--- config.mk ---
export PLATFORM = ihp-sg13g2
export DESIGN_NAME = mem_port_arbiter
export DESIGN_NICKNAME = d
export VERILOG_FILES = /design/src/rtl/mem_port_arbiter.sv
export SDC_FILE = /design/constraint.sdc
export NUM_CORES = 1
export LEC_CHECK = 0
export CORE_AREA = 20 20 179 182
export CTS_BUF_LIST = sg13g2_buf_2
export DETAILED_ROUTE_END_ITERATION = 10
export DIE_AREA = 0 0 199 202
export DONT_BUFFER_PORTS = 1
export PLACE_DENSITY = 0.66
export SLEW_MARGIN = 20
export SYNTH_ARGS = -nofsm -noshare
export SYNTH_HDL_FRONTEND = slang
export SYNTH_SLANG_ARGS = --single-unit
--- constraint.sdc ---
create_clock -name clk -period 2.9 [get_ports clk]
set_input_delay 0.87 -clock clk [delete_from_list [all_inputs] [get_ports clk]]
set_output_delay 0.87 -clock clk [all_outputs]
set_load 0.01 [all_outputs]
--- src/rtl/mem_port_arbiter.sv ---
// Round-robin arbiter sharing one memory read/write port among NREQ requesters.
// One transaction outstanding at a time; a timeout aborts a transaction whose valid never arrives.
module mem_port_arbiter #(
  parameter int unsigned NREQ    = 4,
  parameter int unsigned AW      = 11,
  parameter int unsigned DW      = 32,
  parameter int unsigned TIMEOUT = 8
) (
  input  logic               clk,
  input  logic               resetn,
  input  logic [NREQ-1:0]    req,
  input  logic [NREQ-1:0]    we,
  input  logic [NREQ*AW-1:0] adrs,
  input  logic [NREQ*DW-1:0] wdata,
  output logic [NREQ-1:0]    gnt,
  output logic [NREQ-1:0]    done,
  output logic [NREQ-1:0]    err,
  output logic [DW-1:0]      rdata,
  output logic               busy,
  output logic [AW-1:0]      mem_adrs,
  output logic [DW-1:0]      mem_wdata,
  output logic               mem_w_en,
  output logic               mem_r_en,
  input  logic [DW-1:0]      mem_rdata,
  input  logic               mem_r_valid,
  input  logic               mem_w_valid
);

  localparam int unsigned IW = (NREQ > 1) ? $clog2(NREQ) : 1;
  localparam int unsigned CW = $clog2(TIMEOUT);

  typedef enum logic [1:0] {
    S_IDLE,
    S_ISSUE,
    S_WAIT
  } state_t;

  state_t          state_q, state_nxt;
  logic [IW-1:0]   ptr_q, ptr_nxt;
  logic            op_we_q, op_we_nxt;
  logic [CW-1:0]   cnt_q, cnt_nxt;
  logic [IW-1:0]   sel;
  logic [IW-1:0]   cand;
  logic [NREQ-1:0] cur_onehot;

  logic [NREQ-1:0] gnt_nxt, done_nxt, err_nxt;
  logic [DW-1:0]   rdata_nxt, mem_wdata_nxt;
  logic [AW-1:0]   mem_adrs_nxt;
  logic            busy_nxt, w_en_nxt, r_en_nxt;

  // Scan downward so the nearest set bit after ptr is the last (winning) assignment.
  always_comb begin
    sel  = ptr_q;
    cand = ptr_q;
    for (int unsigned i = NREQ; i >= 1; i--) begin
      cand = IW'((32'(ptr_q) + i) % NREQ);
      if (req[cand]) sel = cand;
    end
  end

  assign cur_onehot = NREQ'(1) << ptr_q;

  // Next-state and registered-output computation.
  always_comb begin
    state_nxt     = state_q;
    ptr_nxt       = ptr_q;
    op_we_nxt     = op_we_q;
    cnt_nxt       = cnt_q;
    gnt_nxt       = '0;
    done_nxt      = '0;
    err_nxt       = '0;
    rdata_nxt     = rdata;
    busy_nxt      = busy;
    mem_adrs_nxt  = mem_adrs;
    mem_wdata_nxt = mem_wdata;
    w_en_nxt      = 1'b0;
    r_en_nxt      = 1'b0;

    case (state_q)
      S_IDLE: begin
        if (|req) begin
          ptr_nxt       = sel;
          op_we_nxt     = we[sel];
          mem_adrs_nxt  = adrs[32'(sel) * AW +: AW];
          mem_wdata_nxt = wdata[32'(sel) * DW +: DW];
          gnt_nxt       = NREQ'(1) << sel;
          w_en_nxt      = we[sel];
          r_en_nxt      = !we[sel];
          busy_nxt      = 1'b1;
          state_nxt     = S_ISSUE;
        end
      end

      S_ISSUE: begin
        cnt_nxt   = '0;
        state_nxt = S_WAIT;
      end

      S_WAIT: begin
        // Only the valid matching the latched operation completes the transaction.
        if (op_we_q ? mem_w_valid : mem_r_valid) begin
          done_nxt  = cur_onehot;
          if (!op_we_q) rdata_nxt = mem_rdata;
          busy_nxt  = 1'b0;
          state_nxt = S_IDLE;
        end else if (cnt_q == CW'(TIMEOUT - 1)) begin
          err_nxt   = cur_onehot;
          busy_nxt  = 1'b0;
          state_nxt = S_IDLE;
        end else begin
          cnt_nxt = cnt_q + CW'(1);
        end
      end

      default: state_nxt = S_IDLE;
    endcase
  end

  // State and output registers.
  always_ff @(posedge clk) begin
    if (!resetn) begin
      state_q   <= S_IDLE;
      ptr_q     <= IW'(NREQ - 1);
      op_we_q   <= 1'b0;
      cnt_q     <= '0;
      gnt       <= '0;
      done      <= '0;
      err       <= '0;
      rdata     <= '0;
      busy      <= 1'b0;
      mem_adrs  <= '0;
      mem_wdata <= '0;
      mem_w_en  <= 1'b0;
      mem_r_en  <= 1'b0;
    end else begin
      state_q   <= state_nxt;
      ptr_q     <= ptr_nxt;
      op_we_q   <= op_we_nxt;
      cnt_q     <= cnt_nxt;
      gnt       <= gnt_nxt;
      done      <= done_nxt;
      err       <= err_nxt;
      rdata     <= rdata_nxt;
      busy      <= busy_nxt;
      mem_adrs  <= mem_adrs_nxt;
      mem_wdata <= mem_wdata_nxt;
      mem_w_en  <= w_en_nxt;
      mem_r_en  <= r_en_nxt;
    end
  end

endmodule

==> metrics.csv, run 1 <==
metric;value;unit
status;complete, but fails checks;
failing checks;max-fanout violations;
drt first pass iters;4;
Num CTS Buffers;17;
commonest non-fill, non-tap cells in the layout;dfrbpq_1 (98), tiehi (98), nand2_1 (78);
Routed Antenna Nets;0;
Slew Limit Fails;0;
Ant. Diodes;0;
Worst IR Drop VDD;3.614;mV
CP required;3150;ps
tap cells;0;
Data arrival, critical path;2330;ps
post-synth top area share;48.63;%
final worst path period share;71.63;%
# fillers;1550;
wl on Metal2;11.90;mm
CTS tree;built;
routed len/inst;36.05;um
area delta synth->final;6.615;%
Sequential Area;0.004801;mm^2
Synth area leader;dfrbpq_1;
Final Setup Violations;0;
I/O pin total;306;
Slew headroom;83.24;%
largest net degree at the start of global routing;21;
Final min period;2077;ps
DRC Markers;0;
Worst-Margin Slew;420.4;ps
total chip power;3072;uW
Die W;199;um
sequential fraction of the synthesis area;48.63;%
Hold Path Cell Cnt;2;
Max-Cap Viols;0;
Starting Density;39.26;%
# rows;42;
vias in the first global route;4373;
critical path class;in -> reg;
share of layout cells above drive strength 1;4.167;%
final WL;25.09;mm
Core Box Area;0.02515;mm^2
#FFs+latches synth;98;
Total GRT Usage;8.022;%
Leakage;0.9473;uW
Clock transition at path regs;90;ps
worst-skew pair later-pin latency;360;ps
cell area after synthesis;0.009874;mm^2
Final #Nets;900;
H-tree levels;4;
Distinct cells, synth;30;
initial antenna violation count;0;
Power per Cell Area;291.8;mW/mm^2
Ys Warns;1;
syn avg cell area;17.63;um^2
Worst Hold Class;reg -> reg;
Setup TNS;0;ps
die height;202;um
Main synth FF type;dfrbpq_1;
Placed Instances;665;
length in cells of the worst reg-to-reg path;11;
max-fanout violation count;1;
Fin Clk Skew;11.76;ps
Final Non-Filler Cells;696;
Final Hold Viols;0;
hold_ws;331.7;ps
Root Driver;buf_2;
PortBufs;0;
startpoint type of the worst setup path;input pin;
post-CTS resize count;0;
hpwl dp;21.48;mm
die area;0.04020;mm^2
Clock Sinks;98;
grt total ovfl;0;
multi-input logic area;0.004266;mm^2
Crit. End Element;register;
Post-Synthesis Cells;560;
Initial DRC Count;198;
Metal4 WL;471;um
Hold Buf Count CTS;0;
vias per cell;6.151;
Post-CTS Setup Repair Bufs;0;
CTS max path bufs;2;
Area contributors post-synth;dfrbpq_1 (49%), mux2_1 (13%), a22oi_1 (7.1%), nand2_1 (5.7%), nand2b_1 (3.5%);
total number of vias;4281;
Max Clk Rate;0.4814;GHz
CP Max Fanout;8;
first-pass GRT wire length;34.98;mm
unrepaired setup endpoints after global routing;no;
Metal3 WL;12.72;mm
GP Congestion;0.6265;
cells in the mapped netlist, types with 13 or more instances:
library cell	number
a21oi_1	37
a22oi_1	65
and2_1	28
buf_1	15
buf_2	13
dfrbpq_1	98
mux2_1	69
nand2_1	78
nand2b_1	38
nand3_1	18
nor2_1	15
o21ai_1	34
metrics by stage:
stage,util [%],setup WS [ps],area [um^2]
detailed placement,40.95,442.0,10300
CTS,41.86,851.8,10530
floorplan,-,1018,10580
finish,41.86,822.8,10530
global route,41.86,763.1,10530
global placement,40.95,494.6,10300
flip-flops by register name, indices dropped and copies added, names as in the netlist:
register / cells
state_q: 2
err: 4
mem_r_en: 1
ptr_q: 2
mem_w_en: 1
busy: 1
op_we_q: 1
rdata: 32
done: 4
cnt_q: 3
mem_adrs: 11
mem_wdata: 32
gnt: 4
final timing paths:
path	from	to	slack, ps
setup reg to reg	ptr_q[1]	mem_wdata[4]	900
hold / removal	cnt_q[2]	cnt_q[2]	330
setup / recovery	req[3]	mem_wdata[4]	820
hold reg to reg	cnt_q[2]	cnt_q[2]	330
kinds of logic (layout without fill, tap and decap cells):
| logic type | after synthesis | count (layout) | share of synthesized area, % |
|---|---|---|---|
| multiplexers | 69 | 69 | 12.68 |
| other | 1 | 98 | 0.07352 |
| flip-flops | 98 | 98 | 48.63 |
| AO/OA/AOI/OAI | 139 | 139 | 14.11 |
| buffers and inverters | 60 | 99 | 8.106 |
| AND/OR/NAND/NOR | 193 | 193 | 16.40 |
area by class of cell:
| type | count | share of cell area [%] |
|---|---|---|
| Clock buffer | 17 | 1.465 |
| Timing Repair Buffer | 57 | 4.292 |
| Inverter | 11 | 0.6377 |
| Tie cell | 98 | 6.756 |
| Multi-Input combinational cell | 401 | 40.52 |
| Sequential cell | 98 | 45.61 |
| Clock inverter | 14 | 0.7239 |
worst max-delay path, stage by stage:
cell	delay, ps
nand2_1	50
o21ai_1	70
a221oi_1	190
buf_2	170
buf_2	160
buf_1	210
buf_1	240
mux2_1	210
a22oi_1	90
nand2_1	70
layer usage:
metal / vias up / global-route usage, % / part of all wire, %
Metal1: 2195 / - / -
Metal2: 1987 / 18.06 / 47
Metal3: 99 / 14.33 / 51
Metal4: 0 / 0.01088 / 1.9
Metal5: - / 0 / 0
where the power goes:
group	internal [uW]	switching, uW
Sequential	2010	119
Clock	129	295
Combinational	251	268
Total	2390	682
Power figures use the tool's default switching activity.
==> run 2: changes to the inputs <==
==> constraint.sdc (replaced) <==
create_clock -name clk -period 2 [get_ports clk]
set_input_delay 0.6 -clock clk [delete_from_list [all_inputs] [get_ports clk]]
set_output_delay 0.6 -clock clk [all_outputs]
set_load 0.01 [all_outputs]
==> metrics.csv, run 2 (synthesized netlist as in run 1, its figures left out) <==
metric;value;unit;change
CP required;2240;ps;was 3150 ps
Ant. Diodes;0;;unchanged
Placed Instances;678;;was 665
failing checks;max-fanout violations;;unchanged
Max Clk Rate;0.5964;GHz;
Internal;3501;uW;was 2389 uW
Starting Density;39.26;%;unchanged
Slew Limit Fails;0;;unchanged
final worst path period share;83.84;%;
length in cells of the worst reg-to-reg path;10;;was 11
Worst IR Drop VDD;2.170;mV;was 3.614 mV
CP Max Fanout;8;;unchanged
routed len/inst;36.06;um;was 36.05 um
first-pass GRT wire length;36.17;mm;was 34.98 mm
unrepaired setup endpoints after global routing;no;;unchanged
Num CTS Buffers;17;;unchanged
worst-skew pair later-pin latency;360;ps;about the same
Crit. End Element;register;;unchanged
Power per Cell Area;419.9;mW/mm^2;was 291.8 mW/mm^2
Die W;199;um;unchanged
CTS tree;built;;unchanged
PortBufs;0;;unchanged
tap cells;0;;unchanged
Hold Buf Count CTS;0;;unchanged
post-CTS resize count;0;;unchanged
DRC Markers;0;;unchanged
Core Box Area;0.02515;mm^2;unchanged
FF-to-FF setup slack;320;ps;was 900 ps
vias in the first global route;4454;;was 4373
area delta synth->final;8.582;%;was 6.615%
startpoint type of the worst setup path;register;;was input pin
RR Startpoint;ptr_q[1];;unchanged
final WL;25.57;mm;was 25.09 mm
Worst-Margin Slew;275.8;ps;was 420.4 ps
drt first pass iters;4;;unchanged
I/O pin total;306;;unchanged
GP Congestion;0.6414;;was 0.6265
Leakage;0.9366;uW;was 0.9473 uW
status;complete, but fails checks;;unchanged
Clk pwr share;13.7;%;was 13.8%
Routed Antenna Nets;0;;unchanged
share of layout cells above drive strength 1;5.783;%;was 4.167%
Clock transition at path regs;80;ps;was 90 ps
Worst Min Path Start;resetn;;was cnt_q[2]
largest net degree at the start of global routing;21;;unchanged
H-tree levels;4;;unchanged
Worst Hold Class;in -> reg;;was reg -> reg
Fin Clk Skew;18.57;ps;was 11.76 ps
Root Driver;buf_2;;unchanged
FF-to-FF End;mem_adrs[8];;was mem_wdata[4]
Final #Nets;913;;was 900
vias per cell;6.200;;was 6.151
max-fanout violation count;1;;unchanged
Worst Slack Setup Final;323.2;ps;was 822.8 ps
CTS max path bufs;2;;unchanged
hold_ws;303.1;ps;was 331.7 ps
Clock Sinks;98;;unchanged
largest registers;mem_wdata x32, rdata x32, mem_adrs x11;;unchanged
Data arrival, critical path;1920;ps;was 2330 ps
die area;0.04020;mm^2;unchanged
grt total ovfl;0;;unchanged
Final min period;1677;ps;
Post-CTS Setup Repair Bufs;0;;unchanged
die height;202;um;unchanged
Sw Pwr;999.9;uW;was 681.6 uW
sequential fraction of design power;68.5;%;was 69.3%
Total GRT Usage;8.247;%;was 8.022%
Sw Ratio;22.21;%;was 22.19%
Final Non-Filler Cells;709;;was 696
Initial DRC Count;198;;unchanged
Critical Path Sink;mem_adrs[8];;was mem_wdata[4]
combinational share of power;17.8;%;was 16.9%
total number of vias;4396;;was 4281
Critical path origin;ptr_q[1];;was req[3]
Slew headroom;89.00;%;was 83.24%
commonest non-fill, non-tap cells in the layout;dfrbpq_1 (98), tiehi (98), nand2_1 (78);;unchanged
critical path class;reg -> reg;;was in -> reg
Final Hold Viols;0;;unchanged
Setup TNS;0;ps;unchanged
initial antenna violation count;0;;unchanged
hpwl dp;21.87;mm;was 21.48 mm
Final Setup Violations;0;;unchanged
Max-Cap Viols;0;;unchanged
# rows;42;;unchanged
Post-Place Worst Slack;79.39;ps;was 442.0 ps
## run 2: changes by cell type in the layout (fill, tap and decap cells not counted), sizes merged
cell / previous run / this run
buf: 74 / 87
## run 2: per-layer routing
layer	GRT usage (%)	wire [um]	vias up	share of wire, %
Metal2	19.29	11920	2044	47
Metal5	0	0	-	0
Metal1	-	-	2224	-
Metal4	0.1196	967	0	3.8
Metal3	14.07	12680	128	50
## run 2: how the worst min path moves through the flow
| stage | cells past startpoint | to | slack, ps |
|---|---|---|---|
| 6_report | 1 | ptr_q[0] | 300 |
| 5_1_grt | 1 | ptr_q[0] | 240 |
| 3_3_place_gp | 2 | op_we_q | 300 |
| 4_1_cts | 1 | ptr_q[0] | 280 |
| 2_1_floorplan | 2 | op_we_q | 290 |
| 3_5_place_dp | 2 | op_we_q | 320 |
## run 2: through the flow
step / total power (uW) / area [um^2] / utilization, %
CTS: 4552 / 10720 / 42.63
floorplan: 3778 / 10580 / -
finish: 4502 / 10720 / 42.63
global placement: 3924 / 10480 / 41.69
detailed placement: 3953 / 10490 / 41.72
global route: 4716 / 10720 / 42.63
## run 2: power by group through the flow
stage,logic [uW],registers (uW),clock network [uW]
4_1_cts,802,3090,660
3_3_place_gp,771,3150,0
5_1_grt,884,3100,734
6_report,802,3080,617
3_5_place_dp,798,3160,0
2_1_floorplan,707,3070,0
## run 2: layout make-up
type	instances	area, um^2
multi-input combinational	401	4266
clock buffer	17	154.2
timing repair buffer	70	645.9
fill	1562	14430
sequential	98	4801
inverter	11	67.13
tie	98	711.2
clock inverter	14	76.20
## run 2: critical path, stage by stage, from the launching register on
cell and delay (ps):
dfrbpq_1 250, buf_2 140, nand2_1 70, o21ai_1 60, a221oi_1 220, buf_8 140
buf_1 150, buf_1 200, mux2_1 200, a22oi_1 90, nand2_1 60
==> run 3: changes to the inputs <==
--- a/config.mk
+++ b/config.mk
@@ -5,10 +5,11 @@
 export SDC_FILE = /design/constraint.sdc
 export NUM_CORES = 1
 export LEC_CHECK = 0
-export CORE_AREA = 20 20 179 182
+export ABC_AREA = 1
+export CORE_AREA = 20 20 178 181
 export CTS_BUF_LIST = sg13g2_buf_2
 export DETAILED_ROUTE_END_ITERATION = 10
-export DIE_AREA = 0 0 199 202
+export DIE_AREA = 0 0 198 201
 export DONT_BUFFER_PORTS = 1
 export PLACE_DENSITY = 0.66
 export SLEW_MARGIN = 20
==> constraint.sdc (replaced) <==
create_clock -name clk -period 1.63 [get_ports clk]
set_input_delay 0.489 -clock clk [delete_from_list [all_inputs] [get_ports clk]]
set_output_delay 0.489 -clock clk [all_outputs]
set_load 0.01 [all_outputs]
==> metrics.csv, run 3 <==
metric;value;unit;change
first-pass GRT wire length;36.63;mm;was 36.17 mm
critical path class;reg -> reg;;unchanged
failing checks;max-fanout violations;;unchanged
Distinct cells, synth;23;;was 30
Data arrival, critical path;1750;ps;was 1920 ps
Clock Sinks;98;;unchanged
FF-to-FF setup slack;120;ps;was 320 ps
grt total ovfl;0;;unchanged
Worst Hold Class;in -> reg;;unchanged
Max Clk Rate;0.6615;GHz;was 0.5964 GHz
CTS tree;built;;unchanged
Slew Limit Fails;0;;unchanged
Post-CTS Setup Repair Bufs;0;;unchanged
RR Startpoint;ptr_q[0];;was ptr_q[1]
final WL;25.86;mm;was 25.57 mm
cell area after synthesis;0.009800;mm^2;was 0.009874 mm^2
initial antenna violation count;0;;unchanged
DRC Markers;0;;unchanged
largest net degree at the start of global routing;39;;was 21
Total GRT Usage;8.548;%;was 8.247%
I/O pin total;306;;unchanged
crit-path cells;buf_4, xnor2_1, nor2_1, nor2_2, nand3_1, nand2_2, buf_4, buf_1, nand2_1, nand3_1, nand3_1, nand2_1;;was buf_2, nand2_1, o21ai_1, a221oi_1, buf_8, buf_1, buf_1, mux2_1, a22oi_1, nand2_1
Worst-Margin Slew;195.5;ps;was 275.8 ps
crit-path most repeated cell;nand3_1;;
CTS max path bufs;2;;unchanged
Num CTS Buffers;17;;unchanged
Slew headroom;92.20;%;was 89.00%
Leakage;0.8614;uW;was 0.9366 uW
CP peak stage delay;220;ps;was 250 ps
final worst path period share;92.75;%;was 83.84%
sequential fraction of the synthesis area;49.00;%;was 48.63%
vias per cell;5.620;;was 6.200
Placed Instances;833;;was 678
worst path bufs/invs;3;;was 4
die area;0.03980;mm^2;was 0.04020 mm^2
Final min period;1512;ps;was 1677 ps
Area contributors post-synth;dfrbpq_1 (49%), nand2_1 (16%), nand3_1 (10%), a21oi_1 (3.5%), o21ai_1 (3.2%);;was dfrbpq_1 (49%), mux2_1 (13%), a22oi_1 (7.1%), nand2_1 (5.7%), nand2b_1 (3.5%)
critical path's top delay family;simple AND/OR/NAND/NOR gates;;was buffers and inverters
worst-skew pair later-pin latency;360;ps;about the same
Fin Clk Skew;15.82;ps;was 18.57 ps
hpwl dp;21.90;mm;was 21.87 mm
CP max-delay cell;dfrbpq_1;;unchanged
Final Util;46.35;%;was 42.63%
commonest non-fill, non-tap cells in the layout;nand2_1 (222), nand3_1 (113), dfrbpq_1 (98), tiehi (98), inv_1 (58);;was dfrbpq_1 (98), tiehi (98), nand2_1 (78)
GP Congestion;0.6431;;was 0.6414
area delta synth->final;15.41;%;was 8.582%
length in cells of the worst reg-to-reg path;12;;was 10
most instantiated library cell after synthesis;nand2_1;;was dfrbpq_1
FF-to-FF End;mem_wdata[10];;was mem_adrs[8]
Ant. Diodes;0;;unchanged
Main synth FF type;dfrbpq_1;;unchanged
Die W;198;um;was 199 um
vias in the first global route;4842;;was 4454
max-fanout violation count;1;;unchanged
Clock transition at path regs;80;ps;about the same
PortBufs;0;;unchanged
total number of vias;4856;;was 4396
CP required;1870;ps;was 2240 ps
most common cell after layout, fill and taps aside;nand2_1;;
H-tree levels;4;;unchanged
drt first pass iters;4;;unchanged
#FFs+latches synth;98;;unchanged
share of layout cells above drive strength 1;9.144;%;was 5.783%
Routed Antenna Nets;0;;unchanged
total chip power;9177;uW;was 4502 uW
Max-Cap Viols;0;;unchanged
die height;201;um;was 202 um
Core Box Area;0.02440;mm^2;was 0.02515 mm^2
syn avg cell area;14.16;um^2;was 17.63 um^2
routed len/inst;29.93;um;was 36.06 um
largest registers;mem_wdata x32, rdata x32, mem_adrs x11;;unchanged
Final Setup Violations;0;;unchanged
post-CTS resize count;0;;unchanged
# rows;41;;was 42
most instantiated cells after synthesis;nand2_1 (222), nand3_1 (113), dfrbpq_1 (98);;was dfrbpq_1 (98), nand2_1 (78), mux2_1 (69)
Final Hold Viols;0;;unchanged
Worst IR Drop VDD;20.52;mV;was 2.170 mV
Setup TNS;0;ps;unchanged
Final #Nets;1068;;was 913
Worst Min Path Start;resetn;;unchanged
tap cells;0;;unchanged
post-synth top area share;49.00;%;was 48.63%
Initial DRC Count;215;;was 198
unrepaired setup endpoints after global routing;no;;unchanged
Ys Warns;1;;unchanged
Starting Density;40.16;%;was 39.26%
startpoint type of the worst setup path;register;;unchanged
Power per Cell Area;811.5;mW/mm^2;was 419.9 mW/mm^2
Crit. End Element;register;;unchanged
Root Driver;buf_2;;unchanged
Hold Buf Count CTS;0;;unchanged
Synth area leader;dfrbpq_1;;unchanged
Final Non-Filler Cells;864;;was 709
status;complete, but fails checks;;unchanged
hold path endpoint;rdata[29];;was ptr_q[0]
Hold Path Cell Cnt;2;;was 1
CP Max Fanout;8;;unchanged
Post-Synthesis Cells;692;;was 560
## run 3: changes by cell type in the layout (fill, tap and decap cells not counted), moves of 7 or more
| cell | delta |
|---|---|
| a22oi_1 | -41 |
| and2_1 | -28 |
| buf_1 | -7 |
| buf_2 | +9 |
| buf_8 | +12 |
| inv_1 | +35 |
| mux2_1 | -69 |
| nand2_1 | +144 |
| nand2b_1 | -35 |
| nand3_1 | +95 |
| nor2b_1 | +27 |
## run 3: worst max path at each step
stage                        start             to  slack, ps  cells past startpoint
after global placement      req[1]  mem_wdata[15]        -20                     13
final                     ptr_q[0]  mem_wdata[10]        120                     12
after global routing      ptr_q[0]  mem_wdata[15]          1                     12
after floorplan             req[1]    mem_adrs[2]        130                     14
after detailed placement    req[1]  mem_wdata[15]        -80                     13
after CTS                 ptr_q[0]  mem_wdata[15]        100                     13
## run 3: layer usage
layer	routed length, um	track usage, %	share of wire, %
Metal5	57	0	0.22
Metal4	1061	0.2504	4.1
Metal3	11900	13.99	46
Metal2	12840	20.78	50
## run 3: power by group
| group | switching, uW | total [uW] | internal, uW |
|---|---|---|---|
| combinational | 2080 | 3920 | 1840 |
| clock | 525 | 756 | 230 |
| sequential | 436 | 4500 | 4070 |
## run 3: stage by stage
step / instance area [um^2] / setup WS [ps] / hold WS, ps
final: 11310 / 118.2 / 219.6
after detailed placement: 11070 / -81.46 / 276.8
after global placement: 11070 / -23.87 / 274.8
after global routing: 11310 / 1.162 / 152.8
after floorplan: 10500 / 128.4 / 262.3
after CTS: 11300 / 96.06 / 194.6
## run 3: cell families after synthesis
| family | after synthesis | share of synthesized area (%) |
|---|---|---|
| simple gates | 401 | 33.15 |
| flops | 98 | 49.00 |
| xor+xnor | 1 | 0.1481 |
| other cells | 1 | 0.07407 |
| buf+inv | 94 | 8.221 |
| compound gates | 97 | 9.416 |
## run 3: cell type report
class	instances	area (um^2)
clock buffers	17	154.2
clock inverters	14	76.20
fillers	1494	13090
inverters	48	272.2
multi-input cells	499	4186
flip-flops and latches	98	4801
tie cells	98	711.2
repair buffers	90	1109
